===== config.mk =====
export PLATFORM = asap7
export DESIGN_NAME = dm_access_ctrl
export DESIGN_NICKNAME = d
export VERILOG_FILES = /design/src/rtl/dm_access_ctrl.sv
export SDC_FILE = /design/constraint.sdc
export NUM_CORES = 1
export LEC_CHECK = 0
export BUFFER_PORTS_ARGS = -buffer_cell BUFx2_ASAP7_75t_R
export CORE_UTILIZATION = 60
export CORNER = TC
export CTS_CLUSTER_SIZE = 28
export DETAILED_ROUTE_END_ITERATION = 8
export GPL_TIMING_DRIVEN = 0
export PLACE_DENSITY = 0.88
export SKIP_CTS_REPAIR_TIMING = 1
export SLEW_MARGIN = 40
export SYNTH_ARGS = -nofsm -noshare
export SYNTH_HDL_FRONTEND = slang
export SYNTH_SLANG_ARGS = --single-unit

===== constraint.sdc =====
# times in ps, capacitances in fF
create_clock -name clk -period 668 [get_ports clk]
set_input_delay 100.2 -clock clk [delete_from_list [all_inputs] [get_ports clk]]
set_output_delay 100.2 -clock clk [all_outputs]
set_load 2 [all_outputs]

===== src/rtl/dm_access_ctrl.sv =====
// Load/store controller between the MEM stage and a word-wide data memory.
// Handles byte/halfword/word accesses, checks alignment and range, extends
// load data and performs read-modify-write for sub-word stores.
module dm_access_ctrl #(
  parameter int ADDR_W = 10
) (
  input  logic              clk,
  input  logic              reset,
  input  logic              req,
  input  logic              wr,
  input  logic [1:0]        size,
  input  logic              uns,
  input  logic [31:0]       addr,
  input  logic [31:0]       wdata,
  output logic              ready,
  output logic              done,
  output logic [31:0]       rdata,
  output logic              addr_err,
  output logic              dm_we,
  output logic [ADDR_W-1:0] dm_addr,
  output logic [31:0]       dm_din,
  input  logic [31:0]       dm_dout
);

  typedef enum logic [2:0] {IDLE, RD, WR, RESP, ERR} state_t;

  state_t      state;
  logic [1:0]  lo_q;
  logic [1:0]  size_q;
  logic        wr_q;
  logic        uns_q;
  logic [31:0] wdata_q;

  logic misalign;
  logic out_of_range;

  // Select the addressed lane of a memory word and extend it to 32 bits.
  function automatic logic [31:0] load_ext(input logic [31:0] w, input logic [1:0] sz,
                                           input logic [1:0] lo, input logic u);
    logic [31:0] s;
    load_ext = w;
    case (sz)
      2'b00: begin
        s = w >> {lo, 3'b000};
        load_ext = u ? {24'h0, s[7:0]} : {{24{s[7]}}, s[7:0]};
      end
      2'b01: begin
        s = w >> {lo[1], 4'b0000};
        load_ext = u ? {16'h0, s[15:0]} : {{16{s[15]}}, s[15:0]};
      end
      default: load_ext = w;
    endcase
  endfunction

  // Overlay right-justified store data onto the addressed lanes of a word.
  function automatic logic [31:0] store_merge(input logic [31:0] w, input logic [31:0] d,
                                              input logic [1:0] sz, input logic [1:0] lo);
    logic [31:0] mask;
    store_merge = d;
    case (sz)
      2'b00: begin
        mask = 32'h0000_00FF << {lo, 3'b000};
        store_merge = (w & ~mask) | ((d & 32'h0000_00FF) << {lo, 3'b000});
      end
      2'b01: begin
        mask = 32'h0000_FFFF << {lo[1], 4'b0000};
        store_merge = (w & ~mask) | ((d & 32'h0000_FFFF) << {lo[1], 4'b0000});
      end
      default: store_merge = d;
    endcase
  endfunction

  // Size 11 behaves as a word, so any size with bit 1 set needs full alignment.
  assign misalign     = (size == 2'b01 && addr[0]) || (size[1] && addr[1:0] != 2'b00);
  assign out_of_range = |addr[31:ADDR_W];

  // Access sequencer; every output is registered and set on entry to its state.
  always_ff @(posedge clk) begin
    if (reset) begin
      state    <= IDLE;
      ready    <= 1'b1;
      done     <= 1'b0;
      addr_err <= 1'b0;
      rdata    <= 32'h0;
      dm_we    <= 1'b0;
      dm_addr  <= '0;
      dm_din   <= 32'h0;
    end else begin
      done     <= 1'b0;
      addr_err <= 1'b0;
      dm_we    <= 1'b0;
      case (state)
        IDLE: begin
          if (req) begin
            lo_q    <= addr[1:0];
            size_q  <= size;
            wr_q    <= wr;
            uns_q   <= uns;
            wdata_q <= wdata;
            dm_addr <= {addr[ADDR_W-1:2], 2'b00};
            ready   <= 1'b0;
            if (misalign || out_of_range) begin
              state    <= ERR;
              done     <= 1'b1;
              addr_err <= 1'b1;
            end else if (wr && size[1]) begin
              state  <= WR;
              dm_we  <= 1'b1;
              dm_din <= wdata;
            end else begin
              state <= RD;
            end
          end
        end
        RD: begin
          // dm_dout is sampled here; this edge is the read-buffer capture.
          if (wr_q) begin
            state  <= WR;
            dm_we  <= 1'b1;
            dm_din <= store_merge(dm_dout, wdata_q, size_q, lo_q);
          end else begin
            state <= RESP;
            done  <= 1'b1;
            rdata <= load_ext(dm_dout, size_q, lo_q, uns_q);
          end
        end
        WR: begin
          state <= RESP;
          done  <= 1'b1;
        end
        RESP, ERR: begin
          state <= IDLE;
          ready <= 1'b1;
        end
        default: begin
          state <= IDLE;
          ready <= 1'b1;
        end
      endcase
    end
  end

endmodule


# Word-level counts from Yosys, hierarchy flattened
# Cells that the tools add are included.
# totals
word_cells,79
register_bits,117
# classes
n_reduce_logical,17
eq_ne,8
bitwise_logic,10
n_mux,25
n_shift,6
# op_table
cell,count
$mux W32,6
$pmux W32 S2,3
$and A32 B32 Y32,2
$not A32 Y32,2
$or A32 B32 Y32,2
$shl A16 B5 Y32,1
$shl A16 B5 Y32 const A,1
$shl A8 B5 Y32,1
$shl A8 B5 Y32 const A,1
$shr A32 B5 Y16,1
$shr A32 B5 Y8,1
$reduce_or A22 Y1,1
$mux W1,9
$pmux W3 S3,1
$ne A2 B2 Y1 const B,4
$mux W3,2
$reduce_and A2 Y1,3
$reduce_and A5 Y1,1
$eq A2 B1 Y1 const B,2
$not A1 Y1,4
$pmux W1 S2,2
$reduce_bool A2 Y1,2
$reduce_or A2 Y1,2
$eq A3 B1 Y1 const B,1
8 further kinds,11

# Logic depth before layout (Yosys ltp)
# Gate-level depths: netlist (run 1).
# logic_depth
ltp_word,7
ltp_mapped,7
mapped_depth_nobuf,5

# Least setup slack after synthesis (run 1)
# Ideal clock, no wire load.
# synth_timing
path_kind,input -> register
startpoint,input port addr[14]
endpoint,register dm_din[5]
t_arrival_ps,314.4
n_path_buf,1
path_stages,6
setup_slack_ps,333.8
required_time_ps,648.2
cell_sequence,OR4x1 -> OR4x1 -> OR4x2 -> NAND2x2 -> BUFx4f -> AO31x2
# synth_via
elab_chain_len,4
# synth_lines
element,line_no,rtl
start: declaration,13,"input logic [31:0] addr,"
$reduce_or A22 Y1,75,assign out_of_range = |addr[31:ADDR_W];
$logic_or A1 B1 Y1,102,if (misalign || out_of_range) begin
$ne A2 B2 Y1 (no line),n/a,
$reduce_and A5 Y1 (no line),n/a,
end signal: assignment,109,dm_din <= wdata;
end signal: assignment,120,"dm_din <= store_merge(dm_dout, wdata_q, size_q, lo_q);"
end: declaration,21,"output logic [31:0] dm_din,"
# No other way between the ends.
# A chain may end at the register's enable or synchronous reset.

# Worst setup path in the final report (run 1)
# layout_timing
startpoint,register lo_q[0]
endpoint,register rdata[29]
# layout_via
elab_chain_len,3
# layout_lines
element,line_no,rtl
start: declaration,28,logic [1:0] lo_q;
start signal: assignment,95,lo_q <= addr[1:0];
$shr A32 B5 Y8,44,"s = w >> {lo, 3'b000};"
$mux W32,45,"load_ext = u ? {24'h0, s[7:0]} : {{24{s[7]}}, s[7:0]};"
$pmux W32 S2,42,case (sz)
end signal: assignment,124,"rdata <= load_ext(dm_dout, size_q, lo_q, uns_q);"
end: declaration,17,"output logic [31:0] rdata,"
# No other way between the ends.

==> qor.txt, run 1 <==
Status - completed
Pwr/cell area - 5400 nW/um^2
CTS Sinks - 117
Input/output buffers - 177
Worst hold path type - in -> reg
Pre-antenna DRT Iters - 4
Cts bufs inserted - 17
Vias in the first global route - 8018
Hold Startpoint - wdata[23]
Top_reg_cell synth - DFFHQNx1
Io pins - 181
# rows - 48
Commonest cells post-synth - DFFHQNx1 (117), INVx1 (117), AO21x1 (85), OA21x2 (73), BUFx2 (67)
Worst VDD drop - 2.19 mV
Sequential Power Share - 35.5%
CP arrival - 394 ps
CP required - 734 ps
Pins over their slew limit - 0
Max Cap Viol - 0
Fmax - 3050 MHz
Gpl congestion - 0.679
Layout Cells excl Fill - 1136
Power share of the clock group - 41.3%
Adder-cell share of the synthesized area - 0%
Final period util - 49.1%
# setup viols final - 0
Die area - 228 sq um
Initial DRC count - 220
P_int - 480 uW
# DRC - 0
Antenna Cells - 0
Post-route minimum period - 328 ps
CTS clk-pin slew, worst paths - 15 ps
Setup crit start - lo_q[0]
Logic gate share of total power - 23.2%
Later-pin clock latency in the skew report - 85 ps
DP Cell Count - 1104
Final hold vios - 0
Average cell area after synthesis - 0.124 sq um
Post-synth top area share - 33.2%
TritonCTS clock tree - done
Grt ovf - 0
Netlist cell types - 35
Yosys reg bits - 117
Die Wd - 15.1 um
Sw Pwr - 193 uW
Routed Antenna Nets - 0
Max FO, Critical Path - 10
Synth Warn # - 1
CTS Root Buffer Type - BUFx4
Nets - 1130
Dpl hpwl - 2.13 mm
Core ar. - 169 sq um
Drt via density - 7.70
Fraction of layout cells with a size suffix above 1 - 41.6%
First-pass GRT wire length - 4.11 mm
Simple-gate share of the synthesized area - 18.7%
Vias - 8752
Type of origin of the critical path - register
Cell taking the most area after synthesis - DFFHQNx1
Worst Tran Pin Value - 104 ps
Area growth syn-to-layout - 21.4%
Clk buf depth - 2
Initial Util - 61.0%
Synth top area cells - DFFHQNx1 (33%), OA21x2 (7.2%), AO21x1 (7.2%), AO31x2 (5.4%), INVx1 (5.0%)
Leak - 113 nW
GR Util All Layers - 14.4%
Die height - 15.1 um
RSZ-0062 raised after global routing - false
Slew HR - 67.4%
Sequential fraction of the synthesis area - 33.2%
Post-synthesis compound-gate area fraction - 37.5%
Crit end category - register
Critical path class - reg -> reg
Synth async-reset ratio - 0%
Xor/xnor share of the synthesized area - 0%
H-tree depth - 4
Reg2reg start - lo_q[0]
Final TNS setup - 0 ps
Mapped cell area - 103 sq um
WL/cell - 2.39 um
Dominant combinational cell family by area after synthesis - compound AO/OA/AOI/OAI gates
Cells after synthesis - 830
Sw frac - 28.6%
Layout Skew - 5.55 ps
Pin count of the biggest net entering global routing - 17
Total Wirelength - 2.72 mm
## layer usage
| metal | wire, um | GRT usage [%] | vias up |
|---|---|---|---|
| M7 | 0 | 0 | - |
| M3 | 1270 | 28.2 | 840 |
| M5 | 133 | 5.11 | 2 |
| M2 | 864 | 32.2 | 4460 |
| M4 | 450 | 5.13 | 138 |
| M6 | 0 | 0 | 0 |
| M1 | - | - | 3312 |
## power groups by stage
stage | registers (mW) | clock network [mW] | logic [mW]
floorplan | 0.243 | 0 | 0.121
global placement | 0.245 | 0 | 0.152
detailed placement | 0.245 | 0 | 0.153
CTS | 0.239 | 0.278 | 0.154
global route | 0.240 | 0.285 | 0.162
finish | 0.239 | 0.278 | 0.156
## path summary, 6_finish.rpt
kind                            cells after the start     endpoint  slack, ps
worst max-delay path                                6    rdata[29]        340
worst min-delay path                                2  wdata_q[23]         38
worst max register to register                      6    rdata[29]        340
worst min register to register                      1        ready         52
## kinds of logic (layout without fill, tap and decap cells)
group,count (synthesis),after routing
flops,117,117
other cells,1,2
buf+inv,192,401
compound gates,309,309
simple gates,211,211
## state kept, by name, summed over array words and instances (netlist names), 2 cells and up
name and count:
dm_din 32, rdata 32, wdata_q 32, dm_addr 8, state 3, lo_q 2, size_q 2
## per-stage QoR
| step | setup slack, ps | cell area, sq um | power (mW) | utilization, % | hold WS, ps |
|---|---|---|---|---|---|
| 2_1_floorplan | 334 | 103 | 0.364 | - | 50.3 |
| 3_3_place_gp | 293 | 119 | 0.397 | 70.3 | 51.7 |
| 3_5_place_dp | 292 | 119 | 0.398 | 70.3 | 52.3 |
| 4_1_cts | 344 | 125 | 0.671 | 74.0 | 37.8 |
| 5_1_grt | 332 | 125 | 0.686 | 74.0 | 35.6 |
| 6_report | 340 | 125 | 0.674 | 74.0 | 38.4 |
## critical path, stage by stage, from the launching register on
cell,delay (ps)
DFFHQNx1,72
INVx2,29
AND3x4,36
AO32x1,37
AOI211x1,61
BUFx3,51
AOI221x1,20
## final cells by class
type / instances / area, sq um
Sequential cell: 117 / 34.1
Inverter: 118 / 5.18
Tie cell: 2 / 0.0875
Buffer: 74 / 5.64
Timing Repair Buffer: 177 / 12.9
Clock inverter: 6 / 0.510
Tap cell: 96 / 2.80
Multi-Input combinational cell: 520 / 57.8
Clock buffer: 26 / 5.74
Fill cell: 836 / 43.8
## cell usage in the layout, fill, tap and decap left out, types with 2 or more instances in the layout
master and instances:
BUFx2 245, INVx1 117, DFFHQNx1 117, AO21x1 85, OA21x2 73, NOR2x1 51
NAND2x1 39, AND4x1 33, AOI21x1 28, AND2x2 27, OR3x1 26, AOI221x1 24
AO31x2 24, AO221x1 21, AND3x1 20, BUFx10 17, OA211x2 16, AO32x1 11
OAI21x1 11, OR4x1 9, OAI22x1 7, BUFx3 4, BUFx4f 4, AO22x1 4
BUFx24 4, INVx3 4, OR2x2 3, BUFx6f 2, TIELOx1 2
No activity file was read; power rests on OpenSTA's default activity.
==> run 2: changes to the inputs <==
--- a/config.mk
+++ b/config.mk
@@ -6,12 +6,12 @@
 export NUM_CORES = 1
 export LEC_CHECK = 0
 export BUFFER_PORTS_ARGS = -buffer_cell BUFx2_ASAP7_75t_R
-export CORE_UTILIZATION = 60
+export CORE_UTILIZATION = 56
 export CORNER = TC
 export CTS_CLUSTER_SIZE = 28
 export DETAILED_ROUTE_END_ITERATION = 8
 export GPL_TIMING_DRIVEN = 0
-export PLACE_DENSITY = 0.88
+export PLACE_DENSITY = 0.83
 export SKIP_CTS_REPAIR_TIMING = 1
 export SLEW_MARGIN = 40
 export SYNTH_ARGS = -nofsm -noshare
==> constraint.sdc (replaced) <==
# times in ps, capacitances in fF
create_clock -name clk -period 320 [get_ports clk]
set_input_delay 48 -clock clk [delete_from_list [all_inputs] [get_ports clk]]
set_output_delay 48 -clock clk [all_outputs]
set_load 2 [all_outputs]
==> qor.txt, run 2 (synthesized netlist as in run 1, its figures left out) <==
Status - completed
Worst Tran Pin Value - 100 ps
Multi-input gate area - 57.8 sq um
Fill count - 889
H-tree depth - 4
Fraction of layout cells with a size suffix above 1 - 45.2%
Final hold vios - 0
Io pins - 181
TritonCTS clock tree - done
WL M3 - 1.31 mm
Worst r2r path cells - 7
Pwr/cell area - 11000 nW/um^2
Fmax - 3200 MHz
Routed Antenna Nets - 0
Nets - 1192
Commonest non-fill, non-tap cell in the layout - BUFx2
Pre-CTS setup slack - -5.85 ps
Hold path cells - 3
Gpl congestion - 0.662
CP arrival - 382 ps
Reg2reg start - state[1]
Hold Startpoint - wdata[22]
Antenna Cells - 0
Initial DRC count - 161
Largest regs - dm_din x32, rdata x32, wdata_q x32
Input/output buffers - 177
Die area - 242 sq um
Initial Util - 57.6%
CTS Sinks - 117
Pre-antenna DRT Iters - 4
Crit end category - register
M4 WL - 416 um
Vias in the first global route - 7861
Core ar. - 179 sq um
RSZ-0062 raised after global routing - false
Critical path class - reg -> reg
First-pass GRT wire length - 4.10 mm
Wl on M2 - 962 um
Final setup margin - 7.60 ps
CTS Root Buffer Type - BUFx4
Dpl hpwl - 2.16 mm
Pins over their slew limit - 0
WL/cell - 2.35 um
CTS clk-pin slew, worst paths - 14 ps
GR Util All Layers - 13.5%
# DRC - 0
Most frequent cells in the layout - BUFx2 (301), INVx1 (117), DFFHQNx1 (114)
Max FO, Critical Path - 10
Layout Skew - 4.90 ps
Slew HR - 68.7%
Die height - 15.6 um
Final period util - 97.6%
Worst hold path type - in -> reg
Vias - 8997
Hold_ws - 3.95 ps
Register area - 34.2 sq um
Grt ovf - 0
Post-route minimum period - 312 ps
CP required - 390 ps
Total Wirelength - 2.82 mm
Max Cap Viol - 0
Die Wd - 15.6 um
Setup crit start - state[1]
Clk buf depth - 2
# rows - 49
Worst VDD drop - 3.89 mV
Area growth syn-to-layout - 26.0%
Leak - 118 nW
# setup viols final - 0
Type of origin of the critical path - register
Later-pin clock latency in the skew report - 84 ps
Pin count of the biggest net entering global routing - 17
Cts bufs inserted - 17
Drt via density - 7.50
[run 2: cell count changes in the layout (fill, tap and decap cells not counted), sizes merged]
cell,change
BUF,+62
[run 2: area by class of cell]
class	instances	share of cell area, %
Buffer	74	4.38
Timing Repair Buffer	239	13.5
Tap cell	98	2.20
Clock inverter	6	0.382
Clock buffer	26	4.50
Sequential cell	117	26.4
Multi-Input combinational cell	520	44.6
Tie cell	2	0.0675
Inverter	118	3.99
[run 2: worst max-delay path, cell delays in order (launching register included)]
cell	delay, ps
DFFHQNx2	71
AND3x1	35
BUFx2	34
AND3x1	29
BUFx2	25
BUFx3	34
BUFx2	40
OA21x2	28
[run 2: final timing paths]
kind              slack, ps     endpoint
setup / recovery          8   wdata_q[4]
hold / removal            4  wdata_q[22]
setup reg to reg          8   wdata_q[4]
hold reg to reg          53        ready
[run 2: stage by stage]
stage	utilization (%)	instances	total power, mW	area (sq um)	setup TNS, ps
floorplan	-	831	0.759	103	0
global placement	66.4	1106	0.829	119	-63.7
CTS	70.0	1138	1.41	125	-5.17
detailed placement	66.4	1106	0.830	119	-71.2
global route	72.6	1200	1.45	130	0
finish	72.6	1200	1.42	130	0
[run 2: layer usage]
metal  part of all wire, %  track usage (%)
M2                      34             31.2
M5                     4.8             4.99
M3                      46             25.4
M6                       0                0
M7                       0                0
M4                      15             4.30
[run 2: where the power goes]
group          switching, mW  internal (mW)  total (mW)
logic                  0.185          0.154       0.339
registers             0.0250          0.474       0.499
clock network          0.195          0.391       0.586
==> run 3: changes to the inputs <==
--- a/config.mk
+++ b/config.mk
@@ -6,6 +6,7 @@
 export NUM_CORES = 1
 export LEC_CHECK = 0
 export BUFFER_PORTS_ARGS = -buffer_cell BUFx2_ASAP7_75t_R
+export CAP_MARGIN = 40
 export CORE_UTILIZATION = 56
 export CORNER = TC
 export CTS_CLUSTER_SIZE = 28
==> constraint.sdc (replaced) <==
# times in ps, capacitances in fF
create_clock -name clk -period 290 [get_ports clk]
set_input_delay 43.5 -clock clk [delete_from_list [all_inputs] [get_ports clk]]
set_output_delay 43.5 -clock clk [all_outputs]
set_load 2 [all_outputs]
==> qor.txt, run 3 (synthesized netlist as in run 1, its figures left out) <==
TritonCTS clock tree - done
First-pass GRT wire length - 4.14 mm
Max Cap Viol - 0
Type of origin of the critical path - register
DP Cell Count - 1106
Input/output buffers - 177
Pre-antenna DRT Iters - 4
Cts bufs inserted - 17
Die Wd - 15.6 um
Commonest non-fill, non-tap cell in the layout - BUFx2
Slew HR - 68.4%
Gpl congestion - 0.667
# setup viols final - 0
Multi-input gate area - 58.0 sq um
Max FO, Critical Path - 10
Final period util - 99.2%
Pins over their slew limit - 0
Worst Tran Pin Value - 101 ps
Antenna Cells - 0
Layout Cells excl Fill - 1243
Drt via density - 7.60
Io pins - 181
Critical path class - reg -> reg
Grt ovf - 0
Most frequent cells in the layout - BUFx2 (329), INVx1 (117), DFFHQNx1 (113)
Fraction of layout cells with a size suffix above 1 - 47.6%
# rows - 49
Core ar. - 179 sq um
Reg2reg end - dm_din[2]
M4 WL - 437 um
H-tree depth - 4
Crit end category - register
Worst R2R Setup Slack - 2 ps
Total Wirelength - 2.95 mm
Initial DRC count - 217
Die area - 242 sq um
Fill count - 839
Layout Skew - 5.25 ps
CP arrival - 358 ps
Post-route minimum period - 288 ps
Reg2reg start - state[1]
Vias - 9450
Leak - 123 nW
Status - completed
CTS Root Buffer Type - BUFx4
Nets - 1235
Pin count of the biggest net entering global routing - 17
Vias in the first global route - 8004
Area growth syn-to-layout - 29.7%
Fmax - 3480 MHz
WL M3 - 1.39 mm
Final TNS setup - 0 ps
Worst hold path type - in -> reg
WL/cell - 2.37 um
Wl on M2 - 974 um
CTS clk-pin slew, worst paths - 15 ps
Worst VDD drop - 4.82 mV
# DRC - 0
Worst r2r path cells - 7
Largest regs - dm_din x32, rdata x32, wdata_q x32
Die height - 15.6 um
Hold Startpoint - addr[1]
Final core occ - 74.7%
GR Util All Layers - 13.5%
Hold path cells - 3
Register area - 34.2 sq um
Initial Util - 57.6%
Clk buf depth - 2
Tot Pwr - 1.57 mW
Pwr/cell area - 11800 nW/um^2
CTS Sinks - 117
CP required - 360 ps
Final hold vios - 0
Later-pin clock latency in the skew report - 85 ps
Routed Antenna Nets - 0
Hold Path Sink - lo_q[1]
Dpl hpwl - 2.16 mm
## run 3: cell types whose count changed in the layout (fill, tap and decap cells not counted), sizes merged
cell / delta
BUF: +43
## run 3: area by class of cell
class	instances	share of cell area (%)
clock buffers	26	4.20
repair buffers	282	15.6
tie cells	2	0.0656
inverters	118	3.89
multi-input cells	520	43.5
clock inverters	6	0.394
plain buffers	74	4.54
well taps	98	2.14
flip-flops and latches	117	25.6
## run 3: per-stage QoR
| step | instance area [sq um] | worst slack [ps] | hold WS [ps] |
|---|---|---|---|
| 3_3_place_gp | 119 | -30.7 | 51.7 |
| 5_1_grt | 133 | -1.01 | 0.175 |
| 3_5_place_dp | 119 | -30.0 | 51.9 |
| 6_report | 133 | 2.36 | 1.67 |
| 2_1_floorplan | 103 | -1.19 | 50.3 |
| 4_1_cts | 125 | -32.1 | -19.0 |
## run 3: how the worst max path moves through the flow
stage / start / end / depth (start not counted) / slack [ps]
CTS: lo_q[0] / rdata[29] / 6 / -32
global route: state[1] / dm_din[2] / 7 / -1
global placement: addr[14] / dm_din[27] / 7 / -31
finish: state[1] / dm_din[2] / 7 / 2
floorplan: lo_q[0] / rdata[25] / 6 / -1
detailed placement: addr[14] / dm_din[27] / 7 / -30
## run 3: critical path, cell delays in order, from the launching register on
cell and delay, ps:
DFFHQNx2 76, AND3x4 38, NAND2x1 13, OR4x2 27, BUFx6f 22, BUFx3 26
AND4x1 39, AO31x2 28
## run 3: power breakdown
part	switching (mW)	internal [mW]	leakage, nW
combinational	0.209	0.178	87.8
sequential	0.0284	0.523	26.3
clock	0.217	0.413	9.06
## run 3: metal layers
metal	track usage, %	up-vias	share of wire, %
M4	4.67	149	15
M7	0	-	0
M6	0	0	0.034
M1	-	3522	-
M3	25.7	898	47
M5	4.85	2	4.9
M2	31.0	4879	33
